The PDK used here is IHP SG13G2 with a modified .lib file: the timing, capacitance and power values were changed, while the .lef, .gds and wire RC files are unchanged. All results below are for the modified .lib, and differ from what the original PDK gives.

$ cat config.mk
export PLATFORM = ihp-sg13g2
export DESIGN_NAME = cle_key_reader
export DESIGN_NICKNAME = d
export VERILOG_FILES = /design/src/rtl/cle_pkg.sv /design/src/rtl/cle_bit_timer.sv /design/src/rtl/cle_key_reader.sv
export SDC_FILE = /design/constraint.sdc
export NUM_CORES = 1
export LEC_CHECK = 0
export BUFFER_PORTS_ARGS = -buffer_cell sg13g2_buf_2
export CORE_MARGIN = 18
export CORE_UTILIZATION = 57
export DETAILED_ROUTE_END_ITERATION = 7
export LIB_FILES = /design/modified/sg13g2_stdcell_typ_1p20V_25C.lib
export PLACE_DENSITY = 0.92
export SLEW_MARGIN = 40
export SYNTH_ARGS = -nofsm -noshare
export SYNTH_HDL_FRONTEND = slang
export SYNTH_SLANG_ARGS = --single-unit
$ cat constraint.sdc
create_clock -name i_clk -period 2.3 [get_ports i_clk]
set_input_delay 0.46 -clock i_clk [delete_from_list [all_inputs] [get_ports i_clk]]
set_output_delay 0.46 -clock i_clk [all_outputs]
set_load 0.02 [all_outputs]
$ cat src/rtl/cle_pkg.sv
// Shared types and constants for the CLE serial key reader.
package cle_pkg;

  // Byte packing and field widths
  localparam int BYTE_W    = 8;
  localparam int BIT_IDX_W = $clog2(BYTE_W);
  localparam int LEN_W     = 8;
  localparam int SEL_W     = 4;
  localparam int TMR_W     = 8;

  // Address decode levels that select the key GAL
  localparam logic SEL_BA13 = 1'b0;
  localparam logic SEL_BA12 = 1'b1;

  // One gated read cycle per bit, plus a byte hand-off phase
  typedef enum logic [2:0] {
    ST_IDLE,
    ST_SETUP,
    ST_HIGH,
    ST_SAMPLE,
    ST_EMIT
  } state_e;

  // A phase lasting N cycles loads the down-counter with N-1 so that the
  // counter reaches zero on the phase's last cycle.
  function automatic logic [TMR_W-1:0] phase_load(input int cycles);
    return TMR_W'(cycles - 1);
  endfunction

endpackage

$ cat src/rtl/cle_bit_timer.sv
// Loadable down-counter that measures the length of each bit phase.
module cle_bit_timer
  import cle_pkg::*;
#(
  parameter int W = TMR_W
) (
  input  logic         i_clk,
  input  logic         i_rst,
  input  logic         i_load,
  input  logic [W-1:0] i_load_val,
  output logic         o_done
);

  logic [W-1:0] r_cnt;

  // Load on phase entry, then count down and park at zero
  always_ff @(posedge i_clk) begin
    if (i_rst)
      r_cnt <= '0;
    else if (i_load)
      r_cnt <= i_load_val;
    else if (r_cnt != '0)
      r_cnt <= r_cnt - 1'b1;
  end

  assign o_done = (r_cnt == '0);

endmodule

$ cat src/rtl/cle_key_reader.sv
// Host-side initiator for the CLE serial key: clocks the key once per bit,
// samples SDRD and hands the bits to the CPU side packed LSB-first in bytes.
module cle_key_reader
  import cle_pkg::*;
#(
  parameter int T_SETUP  = 2,
  parameter int T_HIGH   = 2,
  parameter int T_SAMPLE = 1
) (
  input  logic              i_clk,
  input  logic              i_rst,
  input  logic              i_cmd_valid,
  output logic              o_cmd_ready,
  input  logic [SEL_W-1:0]  i_cmd_sel,
  input  logic [LEN_W-1:0]  i_cmd_len,
  output logic [BYTE_W-1:0] o_data,
  output logic              o_data_valid,
  input  logic              i_data_ready,
  output logic              o_data_last,
  output logic              o_busy,
  output logic              o_SSER,
  output logic              o_BA13,
  output logic              o_BA12,
  output logic [SEL_W-1:0]  o_BA_SEL,
  output logic              o_BR_W,
  output logic              o_key_clk,
  input  logic              i_SDRD
);

  state_e             r_state;
  state_e             w_next;

  logic [SEL_W-1:0]   r_sel;
  logic [LEN_W-1:0]   r_len;
  logic [LEN_W-1:0]   r_bitcnt;
  logic [BYTE_W-1:0]  r_shift;

  logic [LEN_W-1:0]   w_bitcnt_nxt;
  logic               w_last;
  logic               w_selected;
  logic               w_accept;
  logic               w_sample;
  logic               w_take;
  logic               w_tmr_load;
  logic [TMR_W-1:0]   w_tmr_val;
  logic               w_tmr_done;

  cle_bit_timer #(.W(TMR_W)) u_timer (
    .i_clk      (i_clk),
    .i_rst      (i_rst),
    .i_load     (w_tmr_load),
    .i_load_val (w_tmr_val),
    .o_done     (w_tmr_done)
  );

  assign w_bitcnt_nxt = r_bitcnt + 1'b1;
  assign w_last       = (r_bitcnt == r_len);

  // State register
  always_ff @(posedge i_clk) begin
    if (i_rst)
      r_state <= ST_IDLE;
    else
      r_state <= w_next;
  end

  // Next-state, phase timer loads and datapath strobes
  always_comb begin
    w_next     = r_state;
    w_tmr_load = 1'b0;
    w_tmr_val  = '0;
    w_accept   = 1'b0;
    w_sample   = 1'b0;
    w_take     = 1'b0;
    case (r_state)
      ST_IDLE: begin
        if (i_cmd_valid) begin
          w_accept = 1'b1;
          // A zero-length command is consumed without touching the key
          if (i_cmd_len != '0) begin
            w_next     = ST_SETUP;
            w_tmr_load = 1'b1;
            w_tmr_val  = phase_load(T_SETUP);
          end
        end
      end
      ST_SETUP: begin
        if (w_tmr_done) begin
          w_next     = ST_HIGH;
          w_tmr_load = 1'b1;
          w_tmr_val  = phase_load(T_HIGH);
        end
      end
      ST_HIGH: begin
        if (w_tmr_done) begin
          w_next     = ST_SAMPLE;
          w_tmr_load = 1'b1;
          w_tmr_val  = phase_load(T_SAMPLE);
        end
      end
      ST_SAMPLE: begin
        if (w_tmr_done) begin
          w_sample = 1'b1;
          // Hand off on a full byte or on the final bit of the command
          if ((w_bitcnt_nxt[BIT_IDX_W-1:0] == '0) || (w_bitcnt_nxt == r_len)) begin
            w_next = ST_EMIT;
          end else begin
            w_next     = ST_SETUP;
            w_tmr_load = 1'b1;
            w_tmr_val  = phase_load(T_SETUP);
          end
        end
      end
      ST_EMIT: begin
        if (i_data_ready) begin
          w_take = 1'b1;
          if (w_last) begin
            w_next = ST_IDLE;
          end else begin
            w_next     = ST_SETUP;
            w_tmr_load = 1'b1;
            w_tmr_val  = phase_load(T_SETUP);
          end
        end
      end
      default: w_next = ST_IDLE;
    endcase
  end

  // Command latch, bit counter and byte assembly
  always_ff @(posedge i_clk) begin
    if (i_rst) begin
      r_sel    <= '0;
      r_len    <= '0;
      r_bitcnt <= '0;
      r_shift  <= '0;
    end else begin
      if (w_accept) begin
        r_sel    <= i_cmd_sel;
        r_len    <= i_cmd_len;
        r_bitcnt <= '0;
        r_shift  <= '0;
      end
      if (w_sample) begin
        r_shift[r_bitcnt[BIT_IDX_W-1:0]] <= i_SDRD;
        r_bitcnt                         <= w_bitcnt_nxt;
      end
      if (w_take)
        r_shift <= '0;
    end
  end

  // The key stays selected from accept to final hand-off so it sees one
  // continuous read cycle; all bus lines decode straight from the state.
  assign w_selected   = (r_state != ST_IDLE);

  assign o_cmd_ready  = (r_state == ST_IDLE);
  assign o_busy       = w_selected;
  assign o_SSER       = ~w_selected;
  assign o_BA13       = w_selected ? SEL_BA13 : 1'b1;
  assign o_BA12       = w_selected ? SEL_BA12 : 1'b0;
  assign o_BA_SEL     = w_selected ? r_sel : '0;
  assign o_BR_W       = w_selected;
  assign o_key_clk    = (r_state == ST_HIGH);

  assign o_data_valid = (r_state == ST_EMIT);
  assign o_data       = o_data_valid ? r_shift : '0;
  assign o_data_last  = o_data_valid & w_last;

endmodule

$ cat ihp-sg13g2_excerpts/config.mk
# Some lines of ihp-sg13g2/config.mk
# A value set with ?= is a default, which the design's own settings replace.
export DONT_USE_CELLS += \
sg13g2_lgcp_1 \
sg13g2_sighold \
sg13g2_slgcp_1 \
sg13g2_dfrbp_2
export MIN_ROUTING_LAYER    ?= Metal2
export MAX_ROUTING_LAYER    ?= Metal5
$ cat ihp-sg13g2_excerpts/tech.lef
# Some lines of ihp-sg13g2/lef/sg13g2_tech.lef
LAYER Metal1
  TYPE ROUTING ;
  DIRECTION HORIZONTAL ;
  PITCH 0.42 ;
  WIDTH 0.16 ;
END Metal1
LAYER Metal2
  TYPE ROUTING ;
  DIRECTION VERTICAL ;
  PITCH 0.48 ;
  WIDTH 0.20 ;
END Metal2
LAYER Metal3
  TYPE ROUTING ;
  DIRECTION HORIZONTAL ;
  PITCH 0.42 ;
  WIDTH 0.20 ;
END Metal3
LAYER Metal4
  TYPE ROUTING ;
  DIRECTION VERTICAL ;
  PITCH 0.48 ;
  WIDTH 0.20 ;
END Metal4
LAYER Metal5
  TYPE ROUTING ;
  DIRECTION HORIZONTAL ;
  PITCH 0.42 ;
  WIDTH 0.20 ;
END Metal5
# Some lines of ihp-sg13g2/lef/sg13g2_stdcell.lef
SITE CoreSite
  CLASS CORE ;
  SIZE 0.48 BY 3.78 ;
END CoreSite
$ cat ihp-sg13g2_excerpts/setRC.tcl
# Some lines of ihp-sg13g2/setRC.tcl
# kohm/um and pF/um, for estimates until the routed wires are extracted.
set_layer_rc -layer Metal2 -resistance 2.53519E-03 -capacitance 1.69121E-04
set_layer_rc -layer Metal3 -resistance 1.54329E-03 -capacitance 1.82832E-04
set_layer_rc -layer Metal4 -resistance 6.31424E-04 -capacitance 1.66454E-04
set_layer_rc -layer Metal5 -resistance 6.84051E-04 -capacitance 8.57431E-05
set_wire_rc -signal -resistance 2.07259E-03 -capacitance 1.73072E-04
set_wire_rc -clock -resistance 2.48603E-03 -capacitance 1.44812E-04
$ cat ihp-sg13g2_excerpts/modified/cells.lib
/* Modified .lib (not the original IHP SG13G2 values) */
/* Excerpt of the modified library that the flow read. Cells: for some kinds of gate, the type with
   the most total area after synthesis (run 1). Some cells of the worst setup path after layout (run
   1) are included. Some of that path's arcs have their delay table, with only the index points near
   the path's slews and loads. The other tables are samples, cut to their first index points.
   Everything else is left out. */
/* /design/modified/sg13g2_stdcell_typ_1p20V_25C.lib (modified) */
library (sg13g2_stdcell_typ_1p20V_25C) {
  delay_model : table_lookup;
  capacitive_load_unit (1,pf);
  leakage_power_unit : "1pW";
  time_unit : "1ns";
  voltage_unit : "1V";
  input_threshold_pct_fall : 50;
  input_threshold_pct_rise : 50;
  nom_voltage : 1.2;
  output_threshold_pct_fall : 50;
  output_threshold_pct_rise : 50;
  slew_lower_threshold_pct_fall : 20;
  slew_lower_threshold_pct_rise : 20;
  slew_upper_threshold_pct_fall : 80;
  slew_upper_threshold_pct_rise : 80;
  power_lut_template (POWER_7x7ds1) {
    variable_1 : input_transition_time;
    variable_2 : total_output_net_capacitance;
  }
  lu_table_template (TIMING_DELAY_7x7ds1) {
    variable_1 : input_net_transition;
    variable_2 : total_output_net_capacitance;
  }
  power_lut_template (passive_POWER_7x1ds1) {
    variable_1 : input_transition_time;
  }
  cell (sg13g2_a21oi_1) {
    area : 9.072;
    cell_leakage_power : 180.874;
    pin (Y) {
      direction : "output";
      function : "!((A1*A2)+B1)";
      timing () {
        related_pin : "A1";
        timing_sense : negative_unate;
        timing_type : combinational;
        cell_rise (TIMING_DELAY_7x7ds1) {
          index_1 ("0.0186, 0.0966, 0.174");
          index_2 ("0.001, 0.0234, 0.039");
          values ( \
            "0.0731799, 0.278777, 0.419228", \
            "0.113331, 0.329413, 0.470526", \
            "0.135309, 0.371985, 0.514894" \
          );
        }
      }
      internal_power () {
        related_pin : "B1";
        rise_power (POWER_7x7ds1) {
          index_1 ("0.0186, 0.0966");
          index_2 ("0.001, 0.0234");
          values ( \
            "0.00341741, 0.00409925", \
            "0.00332683, 0.00372002" \
          );
        }
      }
    }
    pin (A1) {
      direction : "input";
      capacitance : 0.00358656;
    }
    pin (A2) {
      direction : "input";
      capacitance : 0.00362889;
    }
    pin (B1) {
      direction : "input";
      capacitance : 0.00342517;
    }
  }
  cell (sg13g2_and2_1) {
    area : 9.072;
    cell_leakage_power : 134.858;
    pin (X) {
      direction : "output";
      function : "(A*B)";
      timing () {
        related_pin : "A";
        timing_sense : positive_unate;
        timing_type : combinational;
        cell_rise (TIMING_DELAY_7x7ds1) {
          index_1 ("0.0966, 0.174");
          index_2 ("0.001, 0.0234");
          values ( \
            "0.0896234, 0.153103", \
            "0.108846, 0.173077" \
          );
        }
      }
    }
    pin (A) {
      direction : "input";
      capacitance : 0.00287309;
    }
    pin (B) {
      direction : "input";
      capacitance : 0.00286582;
    }
  }
  cell (sg13g2_buf_1) {
    area : 7.2576;
    cell_leakage_power : 108.111;
    pin (X) {
      direction : "output";
      function : "A";
    }
    pin (A) {
      direction : "input";
      capacitance : 0.00219549;
    }
  }
  cell (sg13g2_buf_2) {
    area : 9.072;
    pin (X) {
      direction : "output";
      function : "A";
      timing () {
        related_pin : "A";
        timing_sense : positive_unate;
        timing_type : combinational;
        cell_rise (TIMING_DELAY_7x7ds1) {
          index_1 ("0.0186, 0.0966, 0.174, 0.3294");
          index_2 ("0.001, 0.0468, 0.078");
          values ( \
            "0.0925127, 0.208233, 0.280446", \
            "0.154289, 0.271793, 0.343926", \
            "0.194259, 0.314208, 0.386451", \
            "0.252107, 0.379033, 0.4501" \
          );
        }
      }
    }
    pin (A) {
      direction : "input";
      capacitance : 0.00254068;
    }
  }
  cell (sg13g2_dfrbpq_1) {
    area : 48.9888;
    cell_leakage_power : 954.665;
    pin (Q) {
      direction : "output";
      function : "IQ";
    }
    pin (CLK) {
      direction : "input";
      capacitance : 0.00265889;
      internal_power () {
        rise_power (passive_POWER_7x1ds1) {
          index_1 ("0.0186, 0.0966, 0.174");
          values ( \
            "0.0204366, 0.0197219, 0.0197708" \
          );
        }
      }
    }
    pin (D) {
      direction : "input";
      capacitance : 0.00136284;
    }
    pin (RESET_B) {
      direction : "input";
      capacitance : 0.00488319;
    }
    ff (IQ,IQN) {
      clear : "RESET_B'";
      clocked_on : "CLK";
      next_state : "D";
    }
  }
  cell (sg13g2_dfrbpq_2) {
    area : 50.8032;
    pin (Q) {
      direction : "output";
      function : "IQ";
      timing () {
        related_pin : "CLK";
        timing_sense : non_unate;
        timing_type : rising_edge;
        cell_rise (TIMING_DELAY_7x7ds1) {
          index_1 ("0.0186, 0.0966");
          index_2 ("0.001, 0.0468");
          values ( \
            "0.246194, 0.35169", \
            "0.301391, 0.406874" \
          );
        }
      }
    }
    pin (CLK) {
      direction : "input";
      capacitance : 0.0026679;
    }
    pin (D) {
      direction : "input";
      capacitance : 0.00136635;
    }
    pin (RESET_B) {
      direction : "input";
      capacitance : 0.00492549;
    }
    ff (IQ,IQN) {
      clear : "RESET_B'";
      clocked_on : "CLK";
      next_state : "D";
    }
  }
  cell (sg13g2_inv_1) {
    area : 5.4432;
    cell_leakage_power : 70.5636;
    pin (Y) {
      direction : "output";
      function : "!(A)";
      timing () {
        related_pin : "A";
        timing_sense : negative_unate;
        timing_type : combinational;
        cell_fall (TIMING_DELAY_7x7ds1) {
          index_1 ("0.0966, 0.174");
          index_2 ("0.001, 0.0234, 0.039");
          values ( \
            "0.0460337, 0.136706, 0.180359", \
            "0.0584719, 0.176198, 0.22756" \
          );
        }
      }
    }
    pin (A) {
      direction : "input";
      capacitance : 0.00306817;
    }
  }
  cell (sg13g2_mux2_1) {
    area : 18.144;
    cell_leakage_power : 288.217;
    pin (X) {
      direction : "output";
      function : "(!S*A0)+(S*A1)";
      timing () {
        related_pin : "A0";
        timing_sense : positive_unate;
        timing_type : combinational;
        cell_rise (TIMING_DELAY_7x7ds1) {
          index_1 ("0.0186, 0.0966");
          index_2 ("0.001, 0.0234");
          values ( \
            "0.116644, 0.220909", \
            "0.169077, 0.273834" \
          );
        }
      }
    }
    pin (A0) {
      direction : "input";
      capacitance : 0.00314202;
    }
    pin (A1) {
      direction : "input";
      capacitance : 0.00325961;
    }
    pin (S) {
      direction : "input";
      capacitance : 0.00570685;
    }
  }
  cell (sg13g2_nand2_1) {
    area : 7.2576;
    cell_leakage_power : 107.244;
    pin (Y) {
      direction : "output";
      function : "!(A*B)";
      timing () {
        related_pin : "A";
        timing_sense : negative_unate;
        timing_type : combinational;
        cell_rise (TIMING_DELAY_7x7ds1) {
          index_1 ("0.0186, 0.0966, 0.174");
          index_2 ("0.001, 0.0234");
          values ( \
            "0.0304421, 0.116393", \
            "0.0585655, 0.173547", \
            "0.0726003, 0.218833" \
          );
        }
      }
      internal_power () {
        related_pin : "B";
        rise_power (POWER_7x7ds1) {
          index_1 ("0.0186, 0.0966");
          index_2 ("0.001, 0.0234, 0.039");
          values ( \
            "0.00297313, 0.00319801, 0.00316039", \
            "0.00274062, 0.00299052, 0.00299844" \
          );
        }
      }
    }
    pin (A) {
      direction : "input";
      capacitance : 0.00363627;
    }
    pin (B) {
      direction : "input";
      capacitance : 0.00375243;
    }
  }
  cell (sg13g2_nor3_1) {
    area : 9.072;
    cell_leakage_power : 99.8383;
    pin (Y) {
      direction : "output";
      function : "!(A+B+C)";
      timing () {
        related_pin : "A";
        timing_sense : negative_unate;
        timing_type : combinational;
        cell_rise (TIMING_DELAY_7x7ds1) {
          index_1 ("0.0186, 0.0966");
          index_2 ("0.001, 0.0234");
          values ( \
            "0.0844433, 0.303162", \
            "0.112574, 0.333282" \
          );
        }
      }
    }
    pin (A) {
      direction : "input";
      capacitance : 0.00270988;
    }
    pin (B) {
      direction : "input";
      capacitance : 0.00272003;
    }
    pin (C) {
      direction : "input";
      capacitance : 0.00260888;
    }
  }
  cell (sg13g2_o21ai_1) {
    area : 9.072;
    cell_leakage_power : 236.817;
    pin (Y) {
      direction : "output";
      function : "!((A1+A2)*B1)";
      timing () {
        related_pin : "A1";
        timing_sense : negative_unate;
        timing_type : combinational;
        cell_rise (TIMING_DELAY_7x7ds1) {
          index_1 ("0.0186, 0.0966, 0.174");
          index_2 ("0.001, 0.0234, 0.039");
          values ( \
            "0.098257, 0.328732, 0.486546", \
            "0.140162, 0.376367, 0.534598", \
            "0.167409, 0.417135, 0.575945" \
          );
        }
      }
    }
    pin (A1) {
      direction : "input";
      capacitance : 0.00333783;
    }
    pin (A2) {
      direction : "input";
      capacitance : 0.00330719;
    }
    pin (B1) {
      direction : "input";
      capacitance : 0.00317753;
    }
  }
  cell (sg13g2_or4_1) {
    area : 14.5152;
    cell_leakage_power : 134.038;
    pin (X) {
      direction : "output";
      function : "(A+B+C+D)";
      timing () {
        related_pin : "A";
        timing_sense : positive_unate;
        timing_type : combinational;
        cell_rise (TIMING_DELAY_7x7ds1) {
          index_1 ("0.0186, 0.0966");
          index_2 ("0.001, 0.0234, 0.039");
          values ( \
            "0.0790335, 0.160513, 0.21221", \
            "0.129437, 0.210738, 0.262452" \
          );
        }
      }
    }
    pin (A) {
      direction : "input";
      capacitance : 0.00243258;
    }
    pin (B) {
      direction : "input";
      capacitance : 0.00234732;
    }
    pin (C) {
      direction : "input";
      capacitance : 0.00231653;
    }
    pin (D) {
      direction : "input";
      capacitance : 0.00223935;
    }
  }
  cell (sg13g2_tiehi) {
    area : 7.2576;
    cell_leakage_power : 66.776;
    pin (L_HI) {
      direction : "output";
      function : "1";
    }
  }
  cell (sg13g2_xnor2_1) {
    area : 14.5152;
    cell_leakage_power : 212.296;
    pin (Y) {
      direction : "output";
      function : "!(A^B)";
      timing () {
        related_pin : "A";
        timing_sense : non_unate;
        timing_type : combinational;
        cell_rise (TIMING_DELAY_7x7ds1) {
          index_1 ("0.0186, 0.0966, 0.174");
          index_2 ("0.001, 0.0234");
          values ( \
            "0.0511323, 0.17523", \
            "0.0770215, 0.205468", \
            "0.0931044, 0.231585" \
          );
        }
      }
    }
    pin (A) {
      direction : "input";
      capacitance : 0.00635262;
    }
    pin (B) {
      direction : "input";
      capacitance : 0.00574979;
    }
  }
}
Results with the modified .lib:
Yosys cells after proc, flatten, opt, wreduce, memory -nomap -nowiden --
Cells that the tools add are included.
Storage, ports and cells: register bits 39, input port bits 17, output and inout port bits 21, word-level logic and storage cells 81
Cells by class: $add $sub $neg 2, order comparisons 2, equal/unequal tests 12, multiplexer cells 44, bitwise operators 2, reductions and logical operators 13
Operators by type and width (count):
- $mux 8 | 8
- $mux 1 | 23
- $mux 3 | 7
- $eq 8x8->1 | 2
- $reduce_bool 8->1 | 2
- $pmux 3 s5 | 1
- $ne 2x1->1 const B | 5
- $add 8x1->8 const B | 1
- $bwmux 8 | 1
- $logic_not 8->1 | 1
- $pmux 1 s4 | 2
- $sub 8x1->8 const B | 1
- $eq 3x2->1 const B | 2
- $logic_not 3->1 | 2
- $reduce_and 6->1 | 1
- $lt 3x4->1 const B | 1
- $mux 4 | 1
- $reduce_bool 2->1 | 2
- $reduce_or 2->1 | 2
- $demux 1 s3 | 1
- $eq 3x1->1 const B | 1
- $eq 3x3->1 const B | 1
- $ge 3x1->1 const B | 1
- $reduce_bool 3->1 | 1
- 5 further kinds | 5

Longest topological paths before layout --
Gate-level depths: netlist (run 1).
word-level depth 7, mapped depth 8, mapped depth without buffers 6

Hierarchy --
A second synthesis (run 1) with hierarchy kept.
Second synthesis, totals: cell total of the unflattened synthesis 286, area total of the unflattened synthesis 4292.6 µm²
By module, submodules not included:
- cle_key_reader | instances 1, cells each 234, area an instance 3474.4 µm², sequential area each 1518.7 µm²
- cle_bit_timer | instances 1, cells each 52, area an instance 818.2 µm², sequential area each 391.9 µm²

Worst setup path after synthesis (run 1) --
No wires, ideal clock.
path kind reg-to-reg, start register r_state[0], end register u_timer.r_cnt[1], library setup time 0.179 ns, arrival 1.594 ns, data required time 2.121 ns, setup slack 0.527 ns, stages on the path, launching flop included 8, buffers on the path 1, clock period less this slack 1.773 ns, path through dfrbpq_1 buf_4 nor3_2 nand2_2 a21o_1 o21ai_1 or4_1 nor2_1
On the way: cells in the longest elaborated chain, start to end 4, elaborated cells between the ends (all ways) 9, classes of those cells eq/ne (4); mux (2); reduce/logical (3)
RTL lines:
- from (decl) | line cle_key_reader.sv:30 | state_e r_state;
- from (signal assigned) | line cle_key_reader.sv:64 | r_state <= w_next;
- $eq 3x2->1 / $eq 3x1->1 (equally long branches) | line cle_key_reader.sv:75 | case (r_state)
- $reduce_or 2->1 (no line)
- $pmux 1 s4 (*) | line cle_key_reader.sv:75
- $mux 8 / $reduce_bool 2->1 (equally long branches)
- to (signal assigned) | line cle_bit_timer.sv:21 | r_cnt <= i_load_val;
- to (signal assigned) | line cle_bit_timer.sv:23 | r_cnt <= r_cnt - 1'b1;
- to (decl) | line cle_bit_timer.sv:14 | logic [W-1:0] r_cnt;
Mark *: on every way between the ends. The rest lies on a longest branch, timed or not. A chain may end at the register's enable or synchronous reset.

Worst setup path in the final report (run 1) --
start register r_state[2], end output o_data_last
On the way: cells in the longest elaborated chain, start to end 2
RTL lines:
- $eq 3x3->1 | line cle_key_reader.sv:166 | assign o_data_valid = (r_state == ST_EMIT);
- $and 1x1->1 | line cle_key_reader.sv:168 | assign o_data_last = o_data_valid & w_last;
- to (decl) | line cle_key_reader.sv:19 | output logic o_data_last,
Every way passes these cells.

Use of the excerpt's cells after synthesis (run 1) --
Instances and area:
- dfrbpq_1 | count 39, area 1910.6 µm²
- nand2_1 | count 38, area 275.8 µm²
- a21oi_1 | count 25, area 226.8 µm²
- and2_1 | count 17, area 154.2 µm²
- xnor2_1 | count 10, area 145.2 µm²
- nor3_1 | count 12, area 108.9 µm²
- buf_1 | count 14, area 101.6 µm²
- o21ai_1 | count 9, area 81.6 µm²
- or4_1 | count 4, area 58.1 µm²
- mux2_1 | count 3, area 54.4 µm²
- buf_2 | count 5, area 45.4 µm²
- inv_1 | count 8, area 43.5 µm²
- tiehi | count 1, area 7.3 µm²
- types not in the excerpt (18) | count 83, area 874.5 µm²
- all cells | count 268, area 4087.8 µm²

Slew, load and delay along the final worst setup path (run 1) --
Loads are pin plus wire capacitance. Wire resistance can move a delay away from a plain table lookup.
Start of the path: path kind reg-to-output, clock arrival at the launching flip-flop 0.3911 ns
Arcs:
- dfrbpq_2 | pins CLK->Q, edges rise->rise, input wire delay 0.0000 ns, slew at the input 0.0622 ns, load capacitance 0.0394 pF, arc delay 0.3648 ns
- inv_1 | pins A->Y, edges rise->fall, input wire delay 0.0010 ns, slew at the input 0.1323 ns, load capacitance 0.0088 pF, arc delay 0.0878 ns
- nor3_1 | pins A->Y, edges fall->rise, input wire delay 0.0000 ns, slew at the input 0.0614 ns, load capacitance 0.0165 pF, arc delay 0.2515 ns
- buf_2 | pins A->X, edges rise->rise, input wire delay 0.0002 ns, slew at the input 0.2730 ns, load capacitance 0.0282 pF, arc delay 0.3045 ns
- and2_1 | pins A->X, edges rise->rise, input wire delay 0.0004 ns, slew at the input 0.1204 ns, load capacitance 0.0064 pF, arc delay 0.1107 ns
- buf_2 | pins A->X, edges rise->rise, input wire delay 0.0001 ns, slew at the input 0.0387 ns, load capacitance 0.0237 pF, arc delay 0.1659 ns
At the end point: arrival 1.6784 ns, data required time 1.8400 ns, setup slack 0.1616 ns

Results with the modified .lib:
==> reports/qor.txt, run 1 <==
FLOORPLANNING
------------------------------------------------------------------------------------------
Area of the core                                                                  6990 µm²
Starting density of the core                                                         58.5%
N_taps                                                                                   0
# IOs                                                                                   38
Vertical die dimension                                                              121 µm
Area of the die                                                                 14,600 µm²
Std cell rows                                                                           22
Die width                                                                           121 µm

CLOCK TREE
------------------------------------------------------------------------------------------
Clock Tree Buf Depth                                                                     2
Clock edge transition at the registers on the reported setup and hold paths        0.07 ns
Clock tree root buffer cell                                                   sg13g2_buf_4
H-tree Lvls                                                                              3
Num Clock Sinks                                                                         39
Clock latency at the later pin of the worst-skew pair                              0.40 ns
Number of CTS-inserted buffers                                                           9
CTS tree                                                                             built

PWR
------------------------------------------------------------------------------------------
PnR Total Power                                                                    3.10 mW
Sw Pwr                                                                              613 µW
Internal power                                                                     2.49 mW
Leakage power                                                                       191 nW
Cell area power density                                                         647 nW/µm²
Combinational power share                                                            25.2%
Register share of total power                                                        63.9%
Maximum vdd ir drop                                                              0.00604 V
Part of the total power dissipated in the clock network                              10.9%
Switching power share of the total                                                   19.8%

FINAL LAYOUT
------------------------------------------------------------------------------------------
Number of antenna repair diodes                                                          0
# nets final                                                                           367
Core utilization of the finished layout                                              68.7%
Layout cell share with drive strength beyond 1                                       16.6%
Fill cell instance count of the final layout                                           357
Synthesis-to-layout area growth                                                      17.4%
Layout Cells excl Fill                                                                 349

STA
------------------------------------------------------------------------------------------
Worst Max-Slew Pin Slew                                                           0.371 ns
Total Negative Setup Slacks                                                           0 ns
Pins over their fanout limit                                                             0
Max frequency                                                                      468 MHz
Setup Viol. Count Final                                                                  0
Final period util                                                                    93.0%
Pins over their slew limit                                                               0
Fin Clk Skew                                                                     0.0113 ns
Setup repair after global routing missed its margin                                     no
Minimum clock period after layout                                                  2.14 ns
Worst slew margin relative to its limit                                              85.2%
Final hold violation count                                                               0

SYNTH
------------------------------------------------------------------------------------------
Number of cells produced by synthesis                                                  268
Share of the synthesized area in the top cell type                                   46.7%
Cell area after synthesis                                                         4090 µm²
Post-synth top area cell                                                      sg13g2_dfrbpq_1
Most used DFF post-synth                                                      sg13g2_dfrbpq_1
Count of distinct cell types in the synthesized netlist                                 31
Most used standard cell by instance count after synthesis                     sg13g2_dfrbpq_1
Synthesis-stage register bit count                                                      39
Biggest area contributors in the synthesized netlist                          sg13g2_dfrbpq_1 (47%), sg13g2_nand2_1 (6.7%), sg13g2_a21oi_1 (5.5%), sg13g2_and2_1 (3.8%), sg13g2_nand3_1 (3.8%)
Syn avg cell area                                                                 15.3 µm²
Yosys synthesis warning count                                                            1
Proportion of synthesized chip area in sequential cells                              46.7%
Most frequent cells after synthesis                                           sg13g2_dfrbpq_1 (39), sg13g2_nand2_1 (38), sg13g2_a21oi_1 (25)

GRT
------------------------------------------------------------------------------------------
Number of antenna violations at the first check in global routing                        0
GRT overflow                                                                             0
Pin count of the biggest net entering global routing                                     9
Global-route wire length before repair                                           12,100 µm
Total track usage                                                                    7.50%
Number of global-route vias before repair                                            1,995

ROUTE
------------------------------------------------------------------------------------------
Vias/cell                                                                             5.81
Residual DRC count                                                                       0
Sum of routed wire length over all layers                                          7370 µm
Post-DR wirelength/cell                                                            21.1 µm
Routed Metal4 length                                                                443 µm
Pre-antenna DRT Iters                                                                    4
Violation count after the first detailed-routing iteration                             123
Metal2 routed wirelength after detailed routing                                    4020 µm
Number of routed nets with antenna violations                                            0
Vias after detailed routing                                                          2,028
Routed wl Metal3                                                                   2860 µm

SETUP PATH
------------------------------------------------------------------------------------------
Nature of the critical path startpoint                                            register
Cell with the largest stage delay on the worst path                           sg13g2_dfrbpq_2
CP arrival                                                                         1.68 ns
Critical path required time                                                        1.84 ns
Peak fanout along the critical path                                                      8
Cell-by-cell trace of the critical path                                       inv_1 > nor3_1 > buf_2 > and2_1 > buf_2
Class of the most critical setup path                                         register to output pin
Longest individual stage delay on the worst path                                   0.36 ns
Most Frequent Cell on Critical Path                                           sg13g2_buf_2
Endpoint class of the critical path                                             output pin
Logic depth of the worst register-to-register path                                       6

PLACEMENT
------------------------------------------------------------------------------------------
HPWL Detailed                                                                      5860 µm
Cell total after placement                                                             338
RD Place Congestion                                                                  0.492
IO Port Bufs                                                                            37

HOLD PATH
------------------------------------------------------------------------------------------
Type of the worst min-delay path                                              input port to register
Number of cells on the worst hold path                                                   2

RUN
------------------------------------------------------------------------------------------
Count of max-cap constraint violations                                                   0

STATUS
------------------------------------------------------------------------------------------
Run status                                                                       completed

[per-layer routing]
metal | GRT usage (%) | vias to the layer above | share of wire (%)
Metal1 | - | 1066 | -
Metal2 | 20.5 | 871 | 54
Metal3 | 10.5 | 87 | 39
Metal5 | 0 | - | 0.65
Metal4 | 0.198 | 4 | 6.0
[placed cells by master, fill, tap and decap left out]
cell type and instances:
sg13g2_or4_1 4, sg13g2_nor3_2 3, sg13g2_nand3_1 17, sg13g2_dfrbpq_2 2
sg13g2_buf_4 9, sg13g2_or2_1 1, sg13g2_nor4_1 4, sg13g2_or3_1 2
sg13g2_nand2_1 38, sg13g2_mux2_1 3, sg13g2_a21oi_1 25, sg13g2_o21ai_1 9
sg13g2_nand2_2 1, sg13g2_nand3b_1 6, sg13g2_and4_1 1, sg13g2_buf_2 41
sg13g2_nand4_1 5, sg13g2_and2_1 17, sg13g2_xor2_1 4, sg13g2_buf_1 15
sg13g2_xnor2_1 10, sg13g2_nor2b_1 10, sg13g2_nor2_2 1, sg13g2_dfrbpq_1 37
sg13g2_a221oi_1 3, sg13g2_nor3_1 12, sg13g2_tiehi 39, sg13g2_inv_1 8
sg13g2_a21o_1 3, sg13g2_nand2b_1 4, sg13g2_nor4_2 1, sg13g2_a22oi_1 1
sg13g2_nor2_1 13
[metrics by stage]
step	hold WS, ns	worst slack (ns)	cell area, µm²
2_1_floorplan	0.377	0.527	4360
3_3_place_gp	0.405	0.420	4630
3_5_place_dp	0.410	0.340	4630
4_1_cts	0.319	0.0344	4770
5_1_grt	0.298	0.00782	4800
6_report	0.333	0.162	4800
[final cells by class]
type / instances / area (µm²) / share of cell area (%)
Timing Repair Buffer: 55 / 472 / 9.83
Tie cell: 39 / 283 / 5.90
Inverter: 8 / 43.5 / 0.907
Multi-Input combinational cell: 198 / 1950 / 40.6
Sequential cell: 39 / 1910 / 39.9
Clock buffer: 10 / 140 / 2.91
[what timing repair did]
item                                    in CTS  in global routing
hold endpoints to repair                     0                  0
resized for setup                            1                  5
hold buffers                                 0                  0
endpoints found under the setup margin       1                 13
setup buffers                                0                  1
[state kept, by name (all words and copies together) (netlist names)]
register,flops
r_bitcnt,8
r_len,8
r_shift,8
u_timer.r_cnt,8
r_sel,4
r_state,3
[worst paths after layout]
check,start,endpoint,slack [ns]
worst max-delay path,r_state[2]$_SDFFE_PP0P_,o_data_last,0.16
worst min-delay path,i_rst,r_sel[2]$_SDFFE_PP0P_,0.33
worst max register to register,r_state[1]$_SDFFE_PP0P_,r_shift[1]$_SDFF_PP0_,0.27
worst min register to register,u_timer.r_cnt[7]$_SDFFE_PP0P_,u_timer.r_cnt[7]$_SDFFE_PP0P_,0.43
[kinds of logic (layout without fill, tap and decap cells)]
| group | count (synthesis) | after routing | share of synthesized area (%) |
|---|---|---|---|
| AOI/OAI and AO/OA | 41 | 41 | 9.81 |
| xor gates and xnor gates | 14 | 14 | 4.97 |
| buffers and inverters | 30 | 73 | 5.73 |
| DFF | 39 | 39 | 46.7 |
| muxes | 3 | 3 | 1.33 |
| other | 1 | 39 | 0.178 |
| and+or+nand+nor | 140 | 140 | 31.2 |
[power groups by stage]
stage	Combinational, mW	Sequential [mW]	Clock [mW]
after floorplan	0.630	1.99	0
after global placement	0.760	2.01	0
after detailed placement	0.772	2.02	0
after CTS	0.776	1.98	0.348
after global routing	0.857	1.99	0.375
final	0.783	1.98	0.338
[critical path: cells and delay by family (launching register included)]
| kind | cells | cell delay, ns |
|---|---|---|
| buf+inv | 3 | 0.56 |
| flops | 1 | 0.36 |
| simple gates | 2 | 0.36 |
No activity file was read; power rests on OpenSTA's default activity.
==> run 2, diff against run 1 <==
--- a/config.mk
+++ b/config.mk
@@ -6,12 +6,14 @@
 export NUM_CORES = 1
 export LEC_CHECK = 0
 export BUFFER_PORTS_ARGS = -buffer_cell sg13g2_buf_2
+export CORE_ASPECT_RATIO = 2
 export CORE_MARGIN = 18
-export CORE_UTILIZATION = 57
+export CORE_UTILIZATION = 40
 export DETAILED_ROUTE_END_ITERATION = 7
 export LIB_FILES = /design/modified/sg13g2_stdcell_typ_1p20V_25C.lib
-export PLACE_DENSITY = 0.92
+export PLACE_DENSITY = 0.71
 export SLEW_MARGIN = 40
 export SYNTH_ARGS = -nofsm -noshare
 export SYNTH_HDL_FRONTEND = slang
+export SYNTH_HIERARCHICAL = 1
 export SYNTH_SLANG_ARGS = --single-unit
Results with the modified .lib:
==> run 2 against run 1 <==
- the run now ends with negative setup slack unresolved
- area after synthesis increased by 5.0%
- power is 13% higher
- combinational power rose by 16%
==> reports/qor.txt, run 2 <==
ROUTE
------------------------------------------------------------------------------------------
Vias/cell                                                                             5.48
Sum of routed wire length over all layers                                          8390 µm
Number of routed nets with antenna violations                                            0
Pre-antenna DRT Iters                                                                    4
Vias after detailed routing                                                          2,221
Violation count after the first detailed-routing iteration                             155
Residual DRC count                                                                       0
Post-DR wirelength/cell                                                            20.7 µm

SETUP PATH
------------------------------------------------------------------------------------------
Number of buffers and inverters on the critical path                                     2
Longest individual stage delay on the worst path                                   0.32 ns
CP top delay family                                                           simple AND/OR/NAND/NOR gates
Endpoint class of the critical path                                               register
Class of the most critical setup path                                         register to register
Nature of the critical path startpoint                                            register
Critical path required time                                                        2.40 ns
CP arrival                                                                         2.45 ns
Cell-by-cell trace of the critical path                                       xnor2_1 > buf_1 > nand4_1 > o21ai_1 > nand3b_1 > nand3b_1 > nand3_1 > buf_1 > nor2_2 > nand3_1 > o21ai_1
Peak fanout along the critical path                                                      5
Cell with the largest stage delay on the worst path                           sg13g2_dfrbpq_2

SYNTH
------------------------------------------------------------------------------------------
Synthesis-stage register bit count                                                      39
Proportion of synthesized chip area in sequential cells                              44.5%
Syn avg cell area                                                                 15.0 µm²
Cell area after synthesis                                                         4290 µm²
Share of the synthesized area in the top cell type                                   44.5%
Number of cells produced by synthesis                                                  286
Post-synth top area cell                                                      sg13g2_dfrbpq_1
Count of distinct cell types in the synthesized netlist                                 34
Most frequent cells after synthesis                                           sg13g2_dfrbpq_1 (39), sg13g2_nand2_1 (37), sg13g2_a21oi_1 (26)
Biggest area contributors in the synthesized netlist                          sg13g2_dfrbpq_1 (45%), sg13g2_nand2_1 (6.3%), sg13g2_a21oi_1 (5.5%), sg13g2_nand3_1 (4.0%), sg13g2_nor2_1 (3.9%)
Most used DFF post-synth                                                      sg13g2_dfrbpq_1
Yosys synthesis warning count                                                            4
Most used standard cell by instance count after synthesis                     sg13g2_dfrbpq_1

PLACEMENT
------------------------------------------------------------------------------------------
HPWL Detailed                                                                      6760 µm
Post-placement setup slack                                                      -0.0335 ns
IO Port Bufs                                                                            37
RD Place Congestion                                                                  0.500

STA
------------------------------------------------------------------------------------------
Total Negative Setup Slacks                                                      -0.170 ns
Final period util                                                                     102%
Setup repair after global routing missed its margin                                    yes
Pins over their slew limit                                                               0
Pins over their fanout limit                                                             0
Worst hold slack across all endpoints                                             0.417 ns
Minimum clock period after layout                                                  2.35 ns
Worst Max-Slew Pin Slew                                                           0.594 ns
Final WS setup                                                                  -0.0532 ns
Worst slew margin relative to its limit                                              76.3%
Max frequency                                                                      425 MHz
Final hold violation count                                                               0
Fin Clk Skew                                                                    0.00244 ns
Setup Viol. Count Final                                                                  4

FINAL LAYOUT
------------------------------------------------------------------------------------------
Multi-input logic area                                                            2100 µm²
Synthesis-to-layout area growth                                                      25.1%
Number of antenna repair diodes                                                          0
Commonest cells after routing, fill and taps aside                            sg13g2_buf_1 (45), sg13g2_buf_2 (40), sg13g2_tiehi (39), sg13g2_nand2_1 (36), sg13g2_dfrbpq_1 (35)
Fill cell instance count of the final layout                                           661
Most common cell after layout, fill and taps aside                            sg13g2_buf_1
Layout cell share with drive strength beyond 1                                       17.0%
Register area                                                                     1920 µm²
# nets final                                                                           417

CLOCK TREE
------------------------------------------------------------------------------------------
CTS tree                                                                             built
Clock Tree Buf Depth                                                                     2
Clock latency at the later pin of the worst-skew pair                              0.31 ns
Clock tree root buffer cell                                                   sg13g2_buf_8
Num Clock Sinks                                                                         39
Clock edge transition at the registers on the reported setup and hold paths        0.05 ns
H-tree Lvls                                                                              3
Number of CTS-inserted buffers                                                           9

HOLD PATH
------------------------------------------------------------------------------------------
Type of the worst min-delay path                                              input port to register

FLOORPLANNING
------------------------------------------------------------------------------------------
Area of the die                                                                 19,900 µm²
Vertical die dimension                                                              183 µm
Std cell rows                                                                           38
Die width                                                                           109 µm
Area of the core                                                                10,500 µm²
# IOs                                                                                   38
Starting density of the core                                                         41.0%
N_taps                                                                                   0

PWR
------------------------------------------------------------------------------------------
Leakage power                                                                       398 nW
Maximum vdd ir drop                                                              0.00520 V
Cell area power density                                                         650 nW/µm²

GRT
------------------------------------------------------------------------------------------
Global-route wire length before repair                                           13,500 µm
Total track usage                                                                    6.24%
GRT overflow                                                                             0
Number of global-route vias before repair                                            2,132
Number of antenna violations at the first check in global routing                        0
Pin count of the biggest net entering global routing                                     9

RUN
------------------------------------------------------------------------------------------
Count of max-cap constraint violations                                                   0

STATUS
------------------------------------------------------------------------------------------
Run status                                                                    complete, but fails checks
Failing checks                                                                negative setup slack

[run 2: cell count changes in the layout (fill, tap and decap cells not counted), sizes merged, moves of 6 or more]
cell,before,now
tielo,0,7
buf,65,96
nor3,15,5
xor2,4,10
a22oi,1,8
nor2,14,24
[run 2: kinds of logic (layout without fill, tap and decap cells)]
logic type      count (synthesis)  count (layout)  synth area share, %
simple gates                  142             142                 29.6
compound gates                 48              48                 11.0
flops                          39              39                 44.5
buf+inv                        32             108                 6.51
xor+xnor                       17              17                 5.75
mux                             5               5                 2.11
other cells                     3              46                0.507
[run 2: area by class of cell]
cell class                 count  area share (%)
multi-input combinational    212            39.2
sequential                    39            35.7
timing repair buffer          81            12.9
tie                           46            6.22
clock buffer                  15            4.77
inverter                      11            1.12
clock inverter                 1           0.101
[run 2: worst paths after layout]
| kind | start | to | slack (ns) | cells past startpoint |
|---|---|---|---|---|
| max | r_bitcnt[2]$_SDFFE_PP0P_ | u_timer/r_cnt[3]$_SDFFE_PP0P_ | -0.05 | 11 |
| min | i_rst | u_timer/r_cnt[7]$_SDFFE_PP0P_ | 0.42 | 2 |
| max reg2reg | r_bitcnt[2]$_SDFFE_PP0P_ | u_timer/r_cnt[3]$_SDFFE_PP0P_ | -0.05 | 11 |
| min reg2reg | r_sel[2]$_SDFFE_PP0P_ | r_sel[2]$_SDFFE_PP0P_ | 0.47 | 2 |
[run 2: report_power, final]
| group | internal, mW | switching [mW] |
|---|---|---|
| Sequential | 1.94 | 0.0522 |
| Clock | 0.410 | 0.182 |
| Combinational | 0.448 | 0.457 |
| Total | 2.80 | 0.691 |
[run 2: metal layers]
layer | up-vias | wire (µm) | track usage, %
Metal1 | 1180 | - | -
Metal2 | 956 | 5100 | 19.7
Metal3 | 85 | 2720 | 7.02
Metal4 | 0 | 566 | 0
Metal5 | - | 0 | 0
[run 2: per-stage QoR]
| step | util (%) | power, mW | area (µm²) | instances |
|---|---|---|---|---|
| floorplan | - | 2.69 | 4650 | 329 |
| global placement | 47.6 | 2.85 | 4990 | 380 |
| detailed placement | 47.6 | 2.87 | 4990 | 380 |
| CTS | 50.3 | 3.46 | 5270 | 398 |
| global route | 51.2 | 3.62 | 5370 | 405 |
| finish | 51.2 | 3.49 | 5370 | 405 |
[run 2: repair_timing]
action,CTS,global route
resized for setup,2,7
setup endpoints to repair,6,18
hold buffers,0,0
setup buffers,2,7
pin swaps,1,11
==> run 3, diff against run 2 <==
--- a/config.mk
+++ b/config.mk
@@ -17,3 +17,4 @@
 export SYNTH_HDL_FRONTEND = slang
 export SYNTH_HIERARCHICAL = 1
 export SYNTH_SLANG_ARGS = --single-unit
+export TNS_END_PERCENT = 30
Results with the modified .lib:
==> run 3 against run 2 <==
- the run now ends clean
- final cell count down 2.0%
- clock skew rose by 0.0036 ns
- critical path depth down 1
- clock power about the same
- sequential power is essentially flat
- utilization down 0.55 points
- count of clock-buffer cells in the layout unchanged
- die area is the same
- power shrank 0.78%
- via count shrank 3.0%
- fmax up 5.7%
- critical path type unchanged
- critical endpoint is now u_timer/r_cnt[1]$_SDFFE_PP0P_
==> reports/qor.txt, run 3 (synthesis results as in run 2) <==
CLOCK TREE
------------------------------------------------------------------------------------------
CTS tree                                                                             built
Clock Tree Buf Depth                                                                     2
Clock tree root buffer cell                                                   sg13g2_buf_8
Num Clock Sinks                                                                         39
H-tree Lvls                                                                              3
Clock edge transition at the registers on the reported setup and hold paths        0.05 ns
Number of CTS-inserted buffers                                                           9
Clock latency at the later pin of the worst-skew pair                              0.32 ns

STA
------------------------------------------------------------------------------------------
Worst Max-Slew Pin Slew                                                           0.620 ns
Fin Clk Skew                                                                    0.00608 ns
Final period util                                                                    96.8%
Setup repair after global routing missed its margin                                    yes
Final hold violation count                                                               0
Minimum clock period after layout                                                  2.23 ns
Pins over their fanout limit                                                             0
Total Negative Setup Slacks                                                           0 ns
Max frequency                                                                      449 MHz
Pins over their slew limit                                                               0
Worst slew margin relative to its limit                                              75.3%
Setup Viol. Count Final                                                                  0

FLOORPLANNING
------------------------------------------------------------------------------------------
N_taps                                                                                   0
Die width                                                                           109 µm
Starting density of the core                                                         41.0%
Area of the die                                                                 19,900 µm²
# IOs                                                                                   38
Vertical die dimension                                                              183 µm
Area of the core                                                                10,500 µm²
Std cell rows                                                                           38

PLACEMENT
------------------------------------------------------------------------------------------
IO Port Bufs                                                                            37
RD Place Congestion                                                                  0.502
Cell total after placement                                                             376
HPWL Detailed                                                                      6530 µm
Placement-stage cell area                                                         4960 µm²

SETUP PATH
------------------------------------------------------------------------------------------
Endpoint class of the critical path                                               register
Cell-by-cell trace of the critical path                                       xnor2_1 > mux2_1 > o21ai_1 > nand3b_1 > nand3b_1 > nand3_1 > buf_8 > nor2_1 > a22oi_1 > nor2_1
Peak fanout along the critical path                                                      8
Critical path required time                                                        2.43 ns
Cell with the largest stage delay on the worst path                           sg13g2_dfrbpq_2
Nature of the critical path startpoint                                            register
CP arrival                                                                         2.36 ns
Longest individual stage delay on the worst path                                   0.31 ns
Class of the most critical setup path                                         register to register

GRT
------------------------------------------------------------------------------------------
Number of antenna violations at the first check in global routing                        0
Most Crowded Layer GR                                                               Metal2
Number of global-route vias before repair                                            2,083
Global-route wire length before repair                                           13,100 µm
Pin count of the biggest net entering global routing                                     9
Metal4 GRT Util                                                                         0%
Metal2 Track Usage GR                                                                18.7%
Metal3 global-route usage                                                            7.45%
GRT overflow                                                                             0
Total track usage                                                                    6.15%

FINAL LAYOUT
------------------------------------------------------------------------------------------
Number of antenna repair diodes                                                          0
Layout Cells excl Fill                                                                 397
# nets final                                                                           409
Cell area after layout                                                            5310 µm²
Core utilization of the finished layout                                              50.7%
Fill cell instance count of the final layout                                           653
Layout cell share with drive strength beyond 1                                       18.1%
Most common cell after layout, fill and taps aside                            sg13g2_buf_2
Commonest cells after routing, fill and taps aside                            sg13g2_buf_2 (42), sg13g2_tiehi (39), sg13g2_nand2_1 (36), sg13g2_buf_1 (36), sg13g2_dfrbpq_1 (34)
Synthesis-to-layout area growth                                                      23.7%

ROUTE
------------------------------------------------------------------------------------------
Vias/cell                                                                             5.43
Post-DR wirelength/cell                                                            20.7 µm
Number of routed nets with antenna violations                                            0
Residual DRC count                                                                       0
Pre-antenna DRT Iters                                                                    4
Violation count after the first detailed-routing iteration                             138
Sum of routed wire length over all layers                                          8210 µm
Vias after detailed routing                                                          2,154

PWR
------------------------------------------------------------------------------------------
Maximum vdd ir drop                                                              0.00634 V
Combinational power share                                                            25.1%
Cell area power density                                                         652 nW/µm²
Switching power share of the total                                                   19.6%
Register share of total power                                                        57.7%
PnR Total Power                                                                    3.46 mW
Part of the total power dissipated in the clock network                              17.2%
Leakage power                                                                       402 nW
Internal power                                                                     2.79 mW
Sw Pwr                                                                              678 µW

HOLD PATH
------------------------------------------------------------------------------------------
Type of the worst min-delay path                                              input port to register

RUN
------------------------------------------------------------------------------------------
Count of max-cap constraint violations                                                   0

STATUS
------------------------------------------------------------------------------------------
Run status                                                                       completed

[run 3: repair_timing]
item / in CTS / in global routing
hold buffers: 0 / 0
resized for setup: 2 / 8
setup buffers: 1 / 4
cloned: 0 / 0
pin swaps: 1 / 8
endpoints found under the setup margin: 4 / 18
[run 3: per-layer routing]
| layer | routed length [µm] | vias up | part of all wire (%) |
|---|---|---|---|
| Metal1 | - | 1167 | - |
| Metal3 | 2760 | 51 | 34 |
| Metal4 | 237 | 0 | 2.9 |
| Metal2 | 5220 | 936 | 64 |
| Metal5 | 0 | - | 0 |
[run 3: metrics by stage]
stage	hold WS (ns)	worst slack, ns
detailed placement	0.452	-0.0612
finish	0.424	0.0735
floorplan	0.428	-0.139
global placement	0.444	0.0426
CTS	0.409	0.0353
global route	0.412	-0.132
[run 3: power groups by stage]
stage / clock [mW] / combinational [mW] / sequential (mW)
after floorplan: 0 / 0.686 / 2.01
after global placement: 0 / 0.823 / 2.02
after detailed placement: 0 / 0.833 / 2.03
after CTS: 0.603 / 0.864 / 2.00
after global routing: 0.631 / 0.942 / 2.01
final: 0.595 / 0.870 / 2.00
[run 3: worst max-delay path: cells and delay by family, from the launching register on]
family	cells	cell delay [ns]
compound gates	2	0.30
xor+xnor	1	0.15
buf+inv	1	0.24
flops	1	0.31
mux	1	0.29
simple gates	5	0.74
[run 3: layout make-up]
class | instances | area (µm²) | area share (%)
clock buffers | 15 | 256 | 4.82
flip-flops and latches | 39 | 1920 | 36.1
inverters | 11 | 59.9 | 1.13
clock inverters | 1 | 5.44 | 0.102
multi-input cells | 212 | 2110 | 39.8
repair buffers | 73 | 622 | 11.7
tie cells | 46 | 334 | 6.29
[run 3: final timing paths]
| path | from | slack [ns] | cells past startpoint | end |
|---|---|---|---|---|
| setup / recovery | r_bitcnt[2]$_SDFFE_PP0P_ | 0.07 | 10 | u_timer/r_cnt[1]$_SDFFE_PP0P_ |
| setup reg to reg | r_bitcnt[2]$_SDFFE_PP0P_ | 0.07 | 10 | u_timer/r_cnt[1]$_SDFFE_PP0P_ |
| hold reg to reg | r_bitcnt[7]$_SDFFE_PP0P_ | 0.47 | 2 | r_bitcnt[7]$_SDFFE_PP0P_ |
| hold / removal | i_cmd_sel[2] | 0.42 | 3 | r_sel[2]$_SDFFE_PP0P_ |
